===== src/rtl/aes_text_out_serializer.sv =====
// Output-side unloader for the AES core. It captures finished text_out blocks
// into a 2-deep block FIFO and streams each block MSW-first over valid/ready.
module aes_text_out_serializer #(
  parameter int unsigned BLK_W  = 128,
  parameter int unsigned WORD_W = 32
) (
  input  logic              clk,
  input  logic              rst,
  input  logic              done,
  input  logic [BLK_W-1:0]  text_out,
  output logic              out_valid,
  input  logic              out_ready,
  output logic [WORD_W-1:0] out_data,
  output logic              out_last,
  output logic              full,
  output logic              overflow
);

  localparam int unsigned NW    = BLK_W / WORD_W;
  localparam int unsigned IDX_W = (NW > 1) ? $clog2(NW) : 1;
  localparam logic [IDX_W-1:0] IDX_LAST = IDX_W'(NW - 1);

  typedef enum logic [1:0] {
    ST_EMPTY = 2'd0,
    ST_ONE   = 2'd1,
    ST_TWO   = 2'd2
  } state_e;

  state_e             state_q, state_d;
  logic [BLK_W-1:0]   a_q, a_d;
  logic [BLK_W-1:0]   b_q, b_d;
  logic [IDX_W-1:0]   idx_q, idx_d;
  logic               out_valid_q, out_valid_d;
  logic [WORD_W-1:0]  out_data_q, out_data_d;
  logic               out_last_q, out_last_d;
  logic               full_q, full_d;
  logic               overflow_q, overflow_d;
  logic               hs;
  logic               fin;

  // State and registered outputs; reset drops all buffered blocks.
  always_ff @(posedge clk) begin
    if (rst) begin
      state_q     <= ST_EMPTY;
      a_q         <= '0;
      b_q         <= '0;
      idx_q       <= '0;
      out_valid_q <= 1'b0;
      out_data_q  <= '0;
      out_last_q  <= 1'b0;
      full_q      <= 1'b0;
      overflow_q  <= 1'b0;
    end else begin
      state_q     <= state_d;
      a_q         <= a_d;
      b_q         <= b_d;
      idx_q       <= idx_d;
      out_valid_q <= out_valid_d;
      out_data_q  <= out_data_d;
      out_last_q  <= out_last_d;
      full_q      <= full_d;
      overflow_q  <= overflow_d;
    end
  end

  // Occupancy transitions, beat index and next-cycle output values.
  always_comb begin
    state_d     = state_q;
    a_d         = a_q;
    b_d         = b_q;
    idx_d       = idx_q;
    overflow_d  = overflow_q;
    out_valid_d = 1'b0;
    out_data_d  = '0;
    out_last_d  = 1'b0;
    full_d      = 1'b0;

    hs  = out_valid_q & out_ready;
    fin = hs & out_last_q;

    if (hs) begin
      idx_d = (idx_q == IDX_LAST) ? '0 : idx_q + IDX_W'(1);
    end

    case (state_q)
      ST_EMPTY: begin
        if (done) begin
          a_d     = text_out;
          idx_d   = '0;
          state_d = ST_ONE;
        end
      end
      ST_ONE: begin
        if (fin && done) begin
          a_d   = text_out;
          idx_d = '0;
        end else if (fin) begin
          state_d = ST_EMPTY;
        end else if (done) begin
          b_d     = text_out;
          state_d = ST_TWO;
        end
      end
      ST_TWO: begin
        if (fin) begin
          // The head slot frees this cycle, so a concurrent done still fits.
          a_d   = b_q;
          idx_d = '0;
          if (done) begin
            b_d = text_out;
          end else begin
            state_d = ST_ONE;
          end
        end else if (done) begin
          overflow_d = 1'b1;
        end
      end
      default: begin
        state_d = ST_EMPTY;
      end
    endcase

    out_valid_d = (state_d != ST_EMPTY);
    full_d      = (state_d == ST_TWO);
    out_last_d  = out_valid_d & (idx_d == IDX_LAST);
    if (out_valid_d) begin
      for (int unsigned i = 0; i < NW; i++) begin
        if (idx_d == IDX_W'(i)) begin
          out_data_d = a_d[BLK_W-1-i*WORD_W -: WORD_W];
        end
      end
    end
  end

  assign out_valid = out_valid_q;
  assign out_data  = out_data_q;
  assign out_last  = out_last_q;
  assign full      = full_q;
  assign overflow  = overflow_q;

endmodule


===== config.mk =====
export PLATFORM = ihp-sg13g2
export DESIGN_NAME = aes_text_out_serializer
export DESIGN_NICKNAME = d
export VERILOG_FILES = /design/src/rtl/aes_text_out_serializer.sv
export SDC_FILE = /design/constraint.sdc
export NUM_CORES = 1
export LEC_CHECK = 0
export BUFFER_PORTS_ARGS = -buffer_cell sg13g2_buf_2
export CAP_MARGIN = 40
export CORE_ASPECT_RATIO = 0.9
export CORE_MARGIN = 22
export CORE_UTILIZATION = 52
export DETAILED_ROUTE_END_ITERATION = 7
export PLACE_DENSITY = 0.83
export SYNTH_ARGS = -nofsm -noshare
export SYNTH_HDL_FRONTEND = slang
export SYNTH_SLANG_ARGS = --single-unit

===== constraint.sdc =====
create_clock -name clk -period 1.71 [get_ports clk]
set_clock_uncertainty 0.2 [all_clocks]
set_input_delay 0.513 -clock clk [delete_from_list [all_inputs] [get_ports clk]]
set_output_delay 0.513 -clock clk [all_outputs]
set_load 0.1 [all_outputs]

* After elaboration in Yosys (flattened, before gate mapping)
Cells that the tools add are included.
** Operators by class
- Multiplexer cells :: 26
- Bitwise logic cells :: 5
- Add/subtract/negate cells :: 1
- Reduce and logical (&&, ||, !) cells :: 8
- Equality and inequality tests :: 10
** Operator list (number)
- 128-bit 2-to-1 mux :: 7
- 128-bit one-hot mux with 3 select lines :: 1
- 128-bit one-hot mux with 2 select lines :: 1
- 32-bit 2-to-1 mux :: 4
- 2-bit 2-to-1 mux :: 11
- 2-bit one-hot mux with 3 select lines :: 2
- 2-bit == test (second input constant) :: 5
- 2-bit != test (second input constant) :: 3
- 2-bit by 1-bit == test with 1-bit output (second input constant) :: 2
- 2-bit logical NOT :: 2
- 4-bit AND reduction :: 1
- 2-bit nonzero test :: 2
- 1-bit AND :: 3
- 3-bit AND reduction :: 1
- 2-bit by 1-bit adder with 2-bit output (second input constant) :: 1
- 1-bit NOT :: 2
- 2-bit OR reduction :: 1
- 1-bit logical AND :: 1
** Word-level totals
- Output and inout bits :: 36
- Word-level logic and storage cells :: 59
- Register bits :: 296

* Longest topological paths before layout
Gate-level depths: netlist of the first run.
- Depth after elaboration :: 10
- Gate-level depth with buffers :: 11

* Worst setup path before layout of the first run
OpenSTA, ideal clock, no wires.
- Path type :: reg-to-reg
- From :: register out_valid_q, in the netlist out_valid
- To :: register out_data_q[23], in the netlist out_data[23]
- Stages on the path, launching flop included :: 12
- Arrival :: 1.520 ns
- Slack :: -0.136 ns
- Clock period less this slack :: 1.846 ns
- Required time :: 1.384 ns
- Path buffers :: 5
- Cell sequence :: dfrbpq_1 and3_2 buf_4 o21ai_1 buf_2 nand2_2 buf_4 buf_4 buf_8 o21ai_1 a22oi_1 a21oi_1
** Between the ends
- Longest elaborated chain between the ends :: 10
- Elaborated cells on any way between the ends :: 26
- Classes of those cells :: eq/ne: 3; mux: 16; bitwise: 3; reduce/logical: 4
** RTL lines
- start: declaration :: line 33 : logic out_valid_q, out_valid_d;
- start signal: assignment :: line 58 : out_valid_q <= out_valid_d;
- 1-bit AND (*) :: line 78 : hs = out_valid_q & out_ready;
- 1-bit AND :: line 79 : fin = hs & out_last_q;
- 1-bit logical AND :: line 94 : if (fin && done) begin
- 2-bit 2-to-1 mux :: line 94
- 2-bit one-hot mux with 3 select lines :: line 85 : case (state_q)
- 2-bit logical NOT :: line 128 : if (idx_d == IDX_W'(i)) begin
- 32-bit 2-to-1 mux (4 in series) :: line 128
- end signal: assignment :: line 59 : out_data_q <= out_data_d;
- end: declaration :: line 34 : logic [WORD_W-1:0] out_data_q, out_data_d;
Every way passes the cells marked *; elsewhere a longest branch is shown, timed or not.
A chain may end at the register's enable or synchronous reset.

* Worst setup path in the final report of the first run
- From :: input port out_ready
- To :: register out_data_q[17], in the netlist out_data[17]
** Between the ends
- Longest elaborated chain between the ends :: 10
- Elaborated cells on any way between the ends :: 26
- Classes of those cells :: eq/ne: 3; mux: 16; bitwise: 3; reduce/logical: 4
** RTL lines
- start: declaration :: line 12 : input logic out_ready,
- 1-bit AND (*) :: line 78
- 1-bit AND :: line 79
- 1-bit logical AND :: line 94
- 2-bit 2-to-1 mux :: line 94
- 2-bit one-hot mux with 3 select lines :: line 85
- 2-bit logical NOT :: line 128
- 32-bit 2-to-1 mux (4 in series) :: line 128
Marks and branches as above.

==> results of run 1 <==
[layout by cell type, fill, tap and decap left out, types with 26 or more instances in the layout]
cell and count:
tiehi 295, dfrbpq_1 292, nand2_1 286, buf_2 218, buf_1 202, a21oi_1 190, a22oi_1 160, inv_1 103
o21ai_1 102, and2_1 96, buf_8 82, buf_16 45, a21oi_2 39, and4_1 32, buf_4 26
[power by group through the flow]
stage | combinational (mW) | sequential (mW) | clock (mW)
after global routing | 1.89 | 9.93 | 6.05
final | 1.75 | 9.91 | 5.83
after global placement | 1.60 | 9.97 | 0
after floorplan | 0.715 | 10.1 | 0
after detailed placement | 1.65 | 9.99 | 0
after CTS | 1.67 | 9.91 | 5.82
[cell families (layout without fill, tap and decap cells)]
logic type	after synthesis	count (layout)
other	1	295
AO/OA/AOI/OAI	492	492
XOR/XNOR	2	2
buffers and inverters	234	676
AND/OR/NAND/NOR	445	445
flip-flops	295	295
[repair_timing]
action / CTS / global route
pin swaps: 2 / 36
resized for setup: 6 / 45
setup buffers: 5 / 11
setup endpoints to repair: 80 / 111
[worst min-delay path by stage]
| stage | slack [ps] | to | startpoint | cells past startpoint |
|---|---|---|---|---|
| floorplan | 80 | a_q[32] | a_q[32] | 2 |
| global placement | 80 | overflow | overflow | 2 |
| detailed placement | 90 | overflow | overflow | 2 |
| CTS | 100 | a_q[42] | a_q[42] | 2 |
| global route | 110 | b_q[90] | b_q[90] | 2 |
| finish | 90 | b_q[29] | b_q[29] | 2 |
[final cells by class]
type                       instances  area, µm²  share of cell area (%)
clock buffer                      49       2030                    6.01
timing repair buffer             524       5770                    17.1
multi-input combinational        939       8750                    26.0
inverter                         102        555                    1.65
sequential                       295      14500                    42.9
tie                              295       2140                    6.35
clock inverter                     1       5.44                  0.0162
[critical path, delay by kind of cell]
family | cells | cell delay, ps
AND/OR/NAND/NOR | 3 | 390
AO/OA/AOI/OAI | 3 | 320
buffers and inverters | 5 | 500
[routing by layer]
metal / GRT usage, % / vias up / wire (µm)
Metal1: - / 6431 / -
Metal2: 30.7 / 5963 / 32700
Metal3: 16.5 / 645 / 25100
Metal4: 1.00 / 4 / 5300
Metal5: 0 / - / 4
[state kept, by name, summed over array words and instances (netlist names)]
name	cells
out_valid	1
b_q	128
idx_q	2
out_last	1
a_q	128
state_q	2
overflow	1
out_data	32
[stage by stage]
step,total power [mW],hold slack (ps)
2_1_floorplan,10.8,76.2
3_3_place_gp,11.6,82.7
3_5_place_dp,11.6,85.9
4_1_cts,17.4,96.1
5_1_grt,17.9,109
6_report,17.5,94.9
==> results.cfg, run 1 <==
[synthesis]
synthXorXnorAreaFrac_pct = 0.116
post_synth_inst_count = 1469
synth-seq-cells = 295
synth.area.mux_share_pct = 0
synth_cell_types = 29
ys_seq_area_share_pct = 58.0
synth.largest_area_cell = dfrbpq_1
synth_ff_type = dfrbpq_1
synthMostInstantiatedCell = dfrbpq_1
ys_warn_count = 1
synth_simple_gate_area_share_pct = 14.9
netlist_top_cells_area = dfrbpq_1 (58%), nand2_1 (8.5%), a21oi_1 (7.2%), a22oi_1 (7.0%), o21ai_1 (3.7%)
average_footprint_of_a_synthesized_cell_um2 = 17.0
fraction_of_the_mapped_netlist_area_in_compound_gates_pct = 19.8
mappedNetlistArea_um2 = 24900
synthDominantCellAreaShare_pct = 58.0
synth_top_cells_by_count = dfrbpq_1 (295), nand2_1 (291), a21oi_1 (197)
synth_comb_area_leader = compound AO/OA/AOI/OAI gates

[sta]
fanout_violations = 0
worst_slew_margin_relative_to_its_limit_pct = 89.7
max_freq_mhz = 569
setup_viol = 25
maxSlewViolCount = 0
final.period_utilization_pct = 103
final-hold-violation-count = 0
final_period_minus_worst_setup_slack_ps = 1760
worstMarginPinSlew_ps = 257
fin_setup_tns_ps = -494
rsz0062_at_grt = yes
postLayoutSetupSlackWorst_ps = -48.8

[critical_path]
setup.reg_to_reg.worst_slack_ps = -10
critPathMaxStageDelay_ps = 170
worst_path_max_delay_cell = o21ai_1
timing.rr.end = out_data[27]
cp-start-kind = primary input
crit-reg2reg-launch = out_valid
critical_path_required_ps = 1690
highest_net_fanout_along_the_worst_path = 8
worst_ep_arrival_time_ps = 1740
endpoint = out_data[17]
timing_worst_setup_path_type = in2reg
r2r_cells = 11
critPathLaunch = out_ready
setup.worst_path.end_class = flop
critical_path.cell_chain = buf_2 -> and3_2 -> o21ai_1 -> nand2_2 -> buf_4 -> nor3_2 -> buf_8 -> buf_8 -> buf_16 -> a21oi_2 -> a21oi_1
path_common_cell = buf_8

[floorplan]
floorplan.tapcells = 0
start_util_pct = 53.0
fp.dieH_um = 252
floorplan.die_area_um2 = 69200
die-width_um = 275
floorplan.rows = 54
io_pins = 168
core_um2 = 47000

[finish]
finish.utilization_pct = 71.7
final_cell_count_no_fill = 2205
num-fill-cells = 1987
drive_above_1_share_pct = 19.4
post-route-cell-area_um2 = 33700
insertedDiodeCount = 0
finalNetCount = 2335
area_delta_synth_final_pct = 35.2

[clock_tree]
numCtsBuffers = 46
cts_sinks = 295
clock_transition_time_at_the_flip_flop_clock_pins_of_the_worst_setup_and_hold_paths_ps = 30
cts_max_path_buffers = 3
cts_tree = built
clkLatencyLatePin_ps = 310
cts_hold_repair.buffers = 0
clock-root-buffer = buf_8
htree_levels = 3

[status]
outcome = finished, violations left
violations_in_the_final_reports = setup timing

[route]
postRouteWirelength_um = 63100
wl_per_cell_um = 28.6
drt_iter0_drc = 917
via_count = 13000
drt_drc_violations_left = 0
drt_first_pass_iters = 5
vias_per_cell = 5.92
final_antenna_net_count = 0

[placement]
numPortBuffers = 167
dpl_worst_slack_ps = -522
dp_hpwl_um = 49500
dpl_cell_area_um2 = 31300
place_congestion = 0.572
numPlacedInstances = 2140

[pwr]
share_clk_of_total_power_pct = 33.3
internal_power_mw = 14.3
powerDensity_nw_per_um2 = 519
switchingPower_mw = 3.23
share_comb_of_total_power_pct = 10.0
sequential_share_of_power_pct = 56.7
power_switching_share_pct = 18.4
power.static_leakage_nw = 1100
max-vdd-ir-drop_mv = 10.7

[global_routing]
groute.usage.overall_pct = 11.6
grt_max_degree = 9
grt_pass1_wl_um = 92900
vias_in_the_first_global_route = 12900
grt.overflow.total = 0
antenna_violations_before_repair = 0

[worst_hold_path]
hp-class = reg2reg

[flow_run]
timing.max_cap.violations = 0
(Power assumes the default switching activity.)
==> run 2, diff against run 1 <==
==> constraint.sdc (replaced) <==
create_clock -name clk -period 1.71 [get_ports clk]
set_clock_uncertainty 0.2 [all_clocks]
set_input_delay 0.171 -clock clk [delete_from_list [all_inputs] [get_ports clk]]
set_output_delay 0.171 -clock clk [all_outputs]
set_load 0.1 [all_outputs]
==> run 2 against run 1 <==
Net effect:
- critical path type is now reg2reg
- register-to-register slack better by 40 ps
- highest routed layer unchanged
- the run now ends clean
- count of clock-buffer cells in the layout is the same
- hold slack got worse by 62 ps
- largest cell class unchanged
- largest power group unchanged
==> results.cfg, run 2 (synthesized netlist as in run 1, its figures left out) <==
[status]
outcome = finished clean

[clock_tree]
numCtsBuffers = 46
clkLatencyLatePin_ps = 310
clock_transition_time_at_the_flip_flop_clock_pins_of_the_worst_setup_and_hold_paths_ps = 30
cts_tree = built
htree_levels = 3
cts_sinks = 295
cts_max_path_buffers = 3
clock-root-buffer = buf_8

[route]
postRouteWirelength_um = 63400
drt_iter0_drc = 1125
via_count = 13200
vias_per_cell = 5.94
drt_drc_violations_left = 0
wl_per_cell_um = 28.5
drt_first_pass_iters = 5
final_antenna_net_count = 0

[floorplan]
die-width_um = 275
fp.dieH_um = 252
start_util_pct = 53.0
floorplan.die_area_um2 = 69200
io_pins = 168
floorplan.tapcells = 0
floorplan.rows = 54
core_um2 = 47000

[sta]
rsz0062_at_grt = yes
worstMarginPinSlew_ps = 235
maxSlewViolCount = 0
final-hold-violation-count = 0
worst_slew_margin_relative_to_its_limit_pct = 90.6
postLayoutSetupSlackWorst_ps = 30.1
final.period_utilization_pct = 98.2
max_freq_mhz = 595
fanout_violations = 0
final_period_minus_worst_setup_slack_ps = 1680
setup_viol = 0
fin_setup_tns_ps = 0

[finish]
most-common-layout-cells = tiehi (295), dfrbpq_1 (292), nand2_1 (291), buf_2 (217), a21oi_1 (196)
final_cell_count_no_fill = 2224
drive_above_1_share_pct = 16.2
seqCellArea_um2 = 14500
finalNetCount = 2354
post-route-cell-area_um2 = 34200
area_delta_synth_final_pct = 37.0
multi_input_logic_area_um2 = 8690
final_common_cell = tiehi
insertedDiodeCount = 0
num-fill-cells = 1965

[worst_hold_path]
hp-class = in2reg
hold_depth = 4
min_from = done
holdPathEnd = state_q[0]

[global_routing]
antenna_violations_before_repair = 0
grt.overflow.total = 0
grt_pass1_wl_um = 95600
grt_max_degree = 9
groute.usage.overall_pct = 11.9
vias_in_the_first_global_route = 12900

[pwr]
max-vdd-ir-drop_mv = 14.7
powerDensity_nw_per_um2 = 511
power.static_leakage_nw = 1080
total_power_mw = 17.5

[placement]
numPlacedInstances = 2020
place_congestion = 0.556
numPortBuffers = 167
dpl_cell_area_um2 = 29600
dpl_worst_slack_ps = -67.8
dp_hpwl_um = 47500

[critical_path]
r2r_cells = 8
setup.worst_path.end_class = flop
timing_worst_setup_path_type = reg2reg
worst_ep_arrival_time_ps = 1640
cp-start-kind = flop
critical_path_required_ps = 1670
crit-reg2reg-launch = out_last
setup.reg_to_reg.worst_slack_ps = 30
timing.rr.end = out_data[1]
highest_net_fanout_along_the_worst_path = 5

[flow_run]
timing.max_cap.violations = 0
==> run 2: changes by cell type in the layout (fill, tap and decap cells not counted), moves of 6 or more <==
cell,previous run,this run
a21oi_1,190,196
buf_1,202,145
dlygate4sd3_1,0,131
a21oi_2,39,33
buf_4,26,13
buf_8,82,43
==> run 2: power by group <==
part	switching (mW)	internal, mW
Combinational	1.05	0.691
Sequential	0.110	9.80
Clock	2.03	3.77
Total	3.19	14.3
==> run 2: through the flow <==
step | utilization, % | hold WS (ps)
2_1_floorplan | - | 76.2
3_3_place_gp | 63.0 | 85.4
3_5_place_dp | 63.0 | 90.6
4_1_cts | 71.9 | 4.53
5_1_grt | 72.6 | 14.6
6_report | 72.6 | 33.3
==> run 2: worst max path at each step <==
| stage | startpoint | to | slack [ps] | depth (start not counted) |
|---|---|---|---|---|
| after floorplan | out_valid | out_data[2] | 60 | 10 |
| after CTS | state_q[1] | out_data[10] | 10 | 10 |
| final | out_last | out_data[1] | 30 | 8 |
| after global placement | out_ready | out_data[10] | 5 | 10 |
| after detailed placement | out_ready | b_q[35] | -70 | 11 |
| after global routing | out_last | out_data[3] | -40 | 8 |
==> run 2: worst max-delay path, cell delays in order (launching register included) <==
cell and delay [ps]:
dfrbpq_2 200, and3_2 120, o21ai_1 160, nand2_2 160, nor3_2 220, buf_1 120, buf_2 110, a21oi_1 110
a21oi_1 130
==> run 2: what timing repair did <==
item                       in CTS  in global routing
gates resized for setup         3                 29
hold buffers                  131                  0
setup endpoints to repair       9                 81
pin swaps                       0                 29
setup buffers                   0                 23
hold endpoints to repair      186                  0
==> run 2: cell type report <==
cell class	instances	share of cell area, %
clock buffer	49	5.93
timing repair buffer	543	18.4
inverter	102	1.63
clock inverter	1	0.0159
sequential	295	42.3
multi-input combinational	939	25.4
tie	295	6.27
==> run 2: layer usage <==
| metal | up-vias | routed length (µm) | GRT usage (%) |
|---|---|---|---|
| Metal1 | 6464 | - | - |
| Metal2 | 6134 | 33500 | 32.3 |
| Metal3 | 598 | 25400 | 16.7 |
| Metal4 | 4 | 4520 | 0.739 |
| Metal5 | - | 19 | 0 |
==> run 3, diff against run 2 <==
- CELL_PAD_IN_SITES_DETAIL_PLACEMENT: unset -> 0
- CELL_PAD_IN_SITES_GLOBAL_PLACEMENT: unset -> 2
- CORE_UTILIZATION: 52 -> 35
- HOLD_SLACK_MARGIN: unset -> 0.05
- PLACE_DENSITY: 0.83 -> 0.82
==> run 3 against run 2 <==
Net effect:
- final area up 1.8%
- via count down 6.5%
- clock power up 8.6%
- critical endpoint is now out_data[9]
- largest cell class unchanged
==> results.cfg, run 3 (synthesized netlist as in run 1, its figures left out) <==
[clock_tree]
cts_tree = built
htree_levels = 3
clock-root-buffer = buf_16
clock_transition_time_at_the_flip_flop_clock_pins_of_the_worst_setup_and_hold_paths_ps = 30
cts_sinks = 295
numCtsBuffers = 46
clkLatencyLatePin_ps = 270
cts_max_path_buffers = 3

[worst_hold_path]
hp-class = reg2reg
min_from = overflow

[sta]
worst_slew_margin_relative_to_its_limit_pct = 89.9
worstMarginPinSlew_ps = 253
final.period_utilization_pct = 96.6
postLayoutSetupSlackWorst_ps = 57.7
rsz0062_at_grt = yes
fanout_violations = 0
final-hold-violation-count = 0
fin_setup_tns_ps = 0
setup_viol = 0
fin_hold_ws_ps = 89.4
maxSlewViolCount = 0
final_period_minus_worst_setup_slack_ps = 1650
max_freq_mhz = 605

[finish]
final_cell_count_no_fill = 2256
drive_above_1_share_pct = 17.0
final_common_cell = tiehi
finalNetCount = 2386
most-common-layout-cells = tiehi (295), nand2_1 (291), dfrbpq_1 (291), buf_2 (217), a21oi_1 (193)
area_delta_synth_final_pct = 39.5
insertedDiodeCount = 0

[critical_path]
critical_path_required_ps = 1640
timing_worst_setup_path_type = reg2reg
highest_net_fanout_along_the_worst_path = 8
worst_ep_arrival_time_ps = 1590
cp-start-kind = flop
critPathLaunch = out_last
crit-reg2reg-launch = out_last
setup.worst_path.end_class = flop

[status]
outcome = finished clean

[floorplan]
core_um2 = 70100
die-width_um = 325
floorplan.die_area_um2 = 96700
floorplan.rows = 66
floorplan.tapcells = 0
fp.dieH_um = 297
io_pins = 168
start_util_pct = 35.6

[placement]
numPlacedInstances = 2057
numPortBuffers = 167
dpl_worst_slack_ps = -181
dp_hpwl_um = 50300
place_congestion = 0.516

[route]
drt_first_pass_iters = 4
wl_per_cell_um = 28.1
drt_iter0_drc = 682
drt_drc_violations_left = 0
via_count = 12300
final_antenna_net_count = 0
vias_per_cell = 5.47
postRouteWirelength_um = 63400

[global_routing]
groute.usage.overall_pct = 8.46
grt_max_degree = 9
antenna_violations_before_repair = 0
vias_in_the_first_global_route = 12900
grt.overflow.total = 0
grt_pass1_wl_um = 93800

[pwr]
total_power_mw = 18.0
powerDensity_nw_per_um2 = 516
power.static_leakage_nw = 2420
max-vdd-ir-drop_mv = 11.8

[flow_run]
timing.max_cap.violations = 0
-- run 3: changes by cell type in the layout (fill, tap and decap cells not counted), sizes merged --
| cell | previous run | this run |
|---|---|---|
| buf | 461 | 491 |
| dlygate4sd3 | 131 | 133 |
-- run 3: what timing repair did --
item | in CTS | in global routing
hold buffers | 133 | 0
hold endpoints to repair | 199 | 0
pin swaps | 10 | 25
gates resized for setup | 12 | 31
setup buffers | 4 | 13
setup endpoints to repair | 25 | 48
-- run 3: power breakdown --
part / internal [mW] / switching (mW)
Clock: 4.17 / 2.14
Combinational: 0.706 / 1.03
Sequential: 9.81 / 0.113
-- run 3: path summary, 6_finish.rpt --
path | to | slack [ps] | depth (start not counted)
worst max-delay path | out_data[9] | 60 | 9
worst min-delay path | overflow | 90 | 2
worst max register to register | out_data[9] | 60 | 9
worst min register to register | overflow | 90 | 2
-- run 3: layer usage --
metal	vias up	wire, µm	track usage (%)
Metal1	6525	-	-
Metal2	5639	34500	21.0
Metal3	181	27800	13.6
Metal4	0	1130	0
Metal5	-	0	0
-- run 3: through the flow --
| stage | util [%] | area [µm²] |
|---|---|---|
| 3_3_place_gp | 42.9 | 30000 |
| 2_1_floorplan | - | 27100 |
| 4_1_cts | 49.3 | 34500 |
| 3_5_place_dp | 42.9 | 30000 |
| 5_1_grt | 49.7 | 34800 |
| 6_report | 49.7 | 34800 |
-- run 3: layout make-up --
type                            count  area [µm²]
Fill cell                        4086       35300
Sequential cell                   295       14500
Multi-Input combinational cell    939        8710
Timing Repair Buffer              575        6690
Clock buffer                       49        2220
Tie cell                          295        2140
Inverter                          102         555
Clock inverter                      1        5.44
-- run 3: critical path, stage by stage, from the launching register on --
cell      delay, ps
dfrbpq_2        200
and3_2          110
o21ai_1         140
nand2_2          90
buf_1            90
nor3_2          150
buf_8           140
buf_1           120
a22oi_1         160
a21oi_2         120
